## config.mk

```make
export PLATFORM = asap7
export DESIGN_NAME = counter_74161_744040_dff
export DESIGN_NICKNAME = d
export VERILOG_FILES = /design/src/rtl/counter_74161_744040_dff.sv
export SDC_FILE = /design/constraint.sdc
export NUM_CORES = 1
export LEC_CHECK = 0
export BUFFER_PORTS_ARGS = -buffer_cell BUFx2_ASAP7_75t_R
export CORE_MARGIN = 0.5
export CORE_UTILIZATION = 40
export CORNER = BC
export DETAILED_ROUTE_END_ITERATION = 10
export PLACE_DENSITY_LB_ADDON = 0.3
export SLEW_MARGIN = 20
export SYNTH_ARGS = -nofsm -noshare
export SYNTH_HDL_FRONTEND = slang
export SYNTH_SLANG_ARGS = --single-unit
```

## constraint.sdc

```tcl
# times in ps, capacitances in fF
create_clock -name clk -period 350 [get_ports clk]
set_clock_uncertainty 10 [all_clocks]
set_input_delay 35 -clock clk [delete_from_list [all_inputs] [get_ports clk]]
set_output_delay 35 -clock clk [all_outputs]
set_load 3 [all_outputs]
```

## src/rtl/counter_74161_744040_dff.sv

```systemverilog
// Three independent sections on one clock: a 74161-style 4-bit counter, a
// 74HC4040-style 12-bit counter and a 7474-style D flip-flop, all synchronous.
module counter_74161_744040_dff (
  input  logic        clk,
  input  logic        n_rst,
  // 4-bit counter
  input  logic        clr_n,
  input  logic        load_n,
  input  logic        enp,
  input  logic        ent,
  input  logic [3:0]  p,
  output logic [3:0]  q,
  output logic        rco,
  // 12-bit counter
  input  logic        clr,
  input  logic        cnt_en,
  output logic [11:0] cq,
  // D flip-flop
  input  logic        d,
  input  logic        n_sd,
  input  logic        n_cd,
  output logic        ff_q,
  output logic        ff_n_q
);

  // NOTE: state registers use non-blocking assignments so every section
  // samples its inputs at the same edge regardless of block ordering.
  always_ff @(posedge clk) begin
    if (!n_rst || !clr_n) begin
      q <= 4'h0;
    end else if (!load_n) begin
      q <= p;
    end else if (enp && ent) begin
      q <= q + 4'h1;
    end
  end

  // Carry looks only at ent, so cascaded stages can freeze higher digits via enp.
  assign rco = ent && (q == 4'hF);

  // The original part rippled on a falling clock; here one synchronous adder
  // advances the whole word at once, so no intermediate values appear on cq.
  always_ff @(posedge clk) begin
    if (!n_rst || clr) begin
      cq <= 12'h000;
    end else if (cnt_en) begin
      cq <= cq + 12'h001;
    end
  end

  // Set and clear together drive both outputs high, as the real part does.
  always_ff @(posedge clk) begin
    if (!n_rst) begin
      ff_q   <= 1'b0;
      ff_n_q <= 1'b1;
    end else if (!n_sd && !n_cd) begin
      ff_q   <= 1'b1;
      ff_n_q <= 1'b1;
    end else if (!n_cd) begin
      ff_q   <= 1'b0;
      ff_n_q <= 1'b1;
    end else if (!n_sd) begin
      ff_q   <= 1'b1;
      ff_n_q <= 1'b0;
    end else begin
      ff_q   <= d;
      ff_n_q <= ~d;
    end
  end

endmodule

```

==> run metrics <==
simple-gate area share of the yosys netlist 30.6%; clock root buffer BUFx2_ASAP7_75t_R; critical path start-end classification reg -> out; post-synthesis compound-gate area fraction 14.9%; Cells on Worst Hold Path 2; post-synthesis async set-or-reset flop share 0%; worst path required time around 310 ps; Synth Instances 111; Std-Cell Core Area about 32 um2; ys flop type DFFHQNx1_ASAP7_75t_R; number of levels the H-tree was split into 1; post-synthesis adder-cell area fraction 0%; hold violation total from the final report 0; most frequently used cell type in the post-synthesis netlist INVx1_ASAP7_75t_R; CP Launch Type flip-flop; library cell with the largest summed area after synthesis DFFHQNx1_ASAP7_75t_R; remaining design rule violation count 0; number of filler instances in the final layout 190; hold wc startpoint clr_n; Vert. Die Dim 6.72 um; unrepaired setup endpoints after global routing no; Bufs on Longest Clock Path 2; post-synth cell types 22; number of top-level pins 34; Max Transition Viols Final 0; Min Hold Slack 5.01 ps; kind of capture point of the worst setup path output pin; Max IR drop VDD 3980 uV; hold-fix buffer count after cts 0; Hold EP q[0]$_SDFFE_PP0P_; global-route wire length before repair around 390 um; detailed-route wire length per cell 1.22 um; Initial Utilization 40.7%; Synth warnings 1; GRT overflow 0; Synth Cell Area about 13 um2; CTS Buf Count 3; via count 1034; Total Negative Setup Slacks 0 ps; xor/xnor share of the synthesized area 3.67%; max capacitance violation total 0; commonest cells in the synthesized netlist INVx1_ASAP7_75t_R (24), DFFHQNx1_ASAP7_75t_R (18), AND3x1_ASAP7_75t_R (11); GP Congestion 0.484; Tcrit/Tclk final 58.0%; filler-free cell count of the finished design about 190; register bit total from synthesis 18; Placed Cells 183; Setup Viol. Count Final 0; row cnt 21; Post-Syn Area per Cell 0.118 um2; reg-to-reg critical path endpoint cq[10]$_SDFFE_PP0P_; area added between synthesis and finish 28.1%; slack of the worst reg-to-reg path 155 ps; count of port buffers added during placement 33; maximum fanout along the worst path 4; max frequency 4930 MHz; biggest area contributors in the synthesized netlist DFFHQNx1_ASAP7_75t_R (40%), INVx1_ASAP7_75t_R (8.0%), AND3x1_ASAP7_75t_R (7.3%); violation count after the first detailed-routing iteration 11; vias in the first global route 968; Worst R2R Path Depth 4; number of sinks driven by the clock tree 18; post-CTS sizing 0; source of the worst register-to-register timing path cq[3]$_SDFFE_PP0P_; sequential fraction of the synthesis area between 40% and 50%; Rel. slew slack a little under nine tenths; area after detailed placement between 15 and 20 um2; fin area 16.8 um2; outcome complete, no violations; clock latency on the worst-skew pair around 33 ps; fraction of synthesized cell area taken by the top area cell type 40.1%; width of the die about 6.7 um; Leakage 10.0 nW; routed wire length 229 um; clock tree from TritonCTS done; all-layer global routing usage roughly 6.8%; remaining number of nets flagged by the antenna check after routing 0; first-pass detailed-route iteration total 2; Via-to-Cell Ratio 5.53; area of the die 45.2 um2; fraction of layout cells with a size suffix above 1 about two fifths; nets 161; maximum number of pins on one net before global-route repair 13; clock transition time at the flip-flop clock pins of the worst setup and hold paths 24 ps; min Tclk post-route 203 ps; Slew @ Worst Pin 47.9 ps; worst endpoint data arrival time ~160 ps; net count after synthesis 126; combinational family with the most area after synthesis simple AND/OR/NAND/NOR gates; half-perimeter wire length after detailed placement approximately 180 um; Hold WC Path Type in -> reg; number of buffers added for setup after CTS 0; diode insertion count for antenna repair 0; power density over cell area between 8000 and 9000 mW/mm2
report_power, final:
group | total [mW] | switching, mW | internal, mW
clock network | 0.0440 | 0.0255 | 0.0185
registers | 0.0798 | 0.00142 | 0.0784
logic | 0.0165 | 0.00802 | 0.00851
stage by stage:
step	setup slack [ps]	util, %	total power, mW
final	147	52.2	0.140
after global placement	155	51.1	0.0993
after CTS	147	52.2	0.141
after detailed placement	150	51.1	0.0995
after floorplan	161	-	0.0928
after global routing	142	52.2	0.144
final cells by class:
class	count	area [um2]	area share, %
inverters	25	1.11	6.61
flip-flops and latches	18	5.25	31.3
repair buffers	33	2.41	14.3
well taps	42	1.22	7.30
clock buffers	4	0.335	2.00
multi-input cells	65	6.44	38.4
cell families after synthesis:
family / count (synthesis)
xor gates and xnor gates: 3
buffers and inverters: 28
and+or+nand+nor: 44
DFF: 18
AOI/OAI and AO/OA: 18
metal layers:
metal | wire (um) | track usage (%) | up-vias | share of wire, %
M1 | - | - | 436 | -
M2 | 85 | 13.9 | 521 | 37
M3 | 113 | 14.3 | 60 | 49
M4 | 24 | 3.60 | 17 | 10
M5 | 6 | 1.50 | 0 | 2.6
M6 | 0 | 0 | 0 | 0
M7 | 0 | 0 | - | 0
worst max path at each step:
| stage | start | endpoint | slack, ps |
|---|---|---|---|
| after floorplan | cq[3]$_SDFFE_PP0P_ | cq[10]$_SDFFE_PP0P_ | 161 |
| after global placement | cq[3]$_SDFFE_PP0P_ | cq[10]$_SDFFE_PP0P_ | 155 |
| after detailed placement | cq[3]$_SDFFE_PP0P_ | cq[10]$_SDFFE_PP0P_ | 150 |
| after CTS | q[1]$_SDFFE_PP0P_ | rco | 147 |
| after global routing | q[1]$_SDFFE_PP0P_ | rco | 142 |
| final | q[1]$_SDFFE_PP0P_ | rco | 147 |
worst max-delay path: stages (launching register included):
cell and delay [ps]:
DFFHQNx1_ASAP7_75t_R 49, OR3x1_ASAP7_75t_R 31, OR3x1_ASAP7_75t_R 22, INVx1_ASAP7_75t_R 6, BUFx2_ASAP7_75t_R 16
flip-flops by register name, indices dropped and copies added (netlist names):
register / cells
ff_n_q: 1
q: 4
ff_q: 1
cq: 12
cells in the final DEF (no fill, tap or decap):
| cell type | netlist | layout |
|---|---|---|
| OR4x1_ASAP7_75t_R | 3 | 3 |
| DFFHQNx1_ASAP7_75t_R | 18 | 18 |
| AND2x2_ASAP7_75t_R | 6 | 6 |
| AND4x1_ASAP7_75t_R | 1 | 1 |
| OAI21x1_ASAP7_75t_R | 5 | 5 |
| AND3x1_ASAP7_75t_R | 11 | 11 |
| BUFx2_ASAP7_75t_R | 2 | 36 |
| AO21x1_ASAP7_75t_R | 5 | 5 |
| BUFx4f_ASAP7_75t_R | 0 | 1 |
| INVx1_ASAP7_75t_R | 24 | 24 |
| OR5x1_ASAP7_75t_R | 2 | 2 |
| OR3x1_ASAP7_75t_R | 10 | 10 |
| NOR2x1_ASAP7_75t_R | 2 | 2 |
| OR3x2_ASAP7_75t_R | 1 | 1 |
| NAND2x1_ASAP7_75t_R | 5 | 5 |
| OR4x2_ASAP7_75t_R | 1 | 1 |
| OA21x2_ASAP7_75t_R | 2 | 2 |
| AO33x2_ASAP7_75t_R | 1 | 1 |
| OR2x2_ASAP7_75t_R | 2 | 2 |
| OA211x2_ASAP7_75t_R | 5 | 5 |
| XNOR2x2_ASAP7_75t_R | 3 | 3 |
| INVx2_ASAP7_75t_R | 1 | 1 |
(Power assumes the default switching activity.)
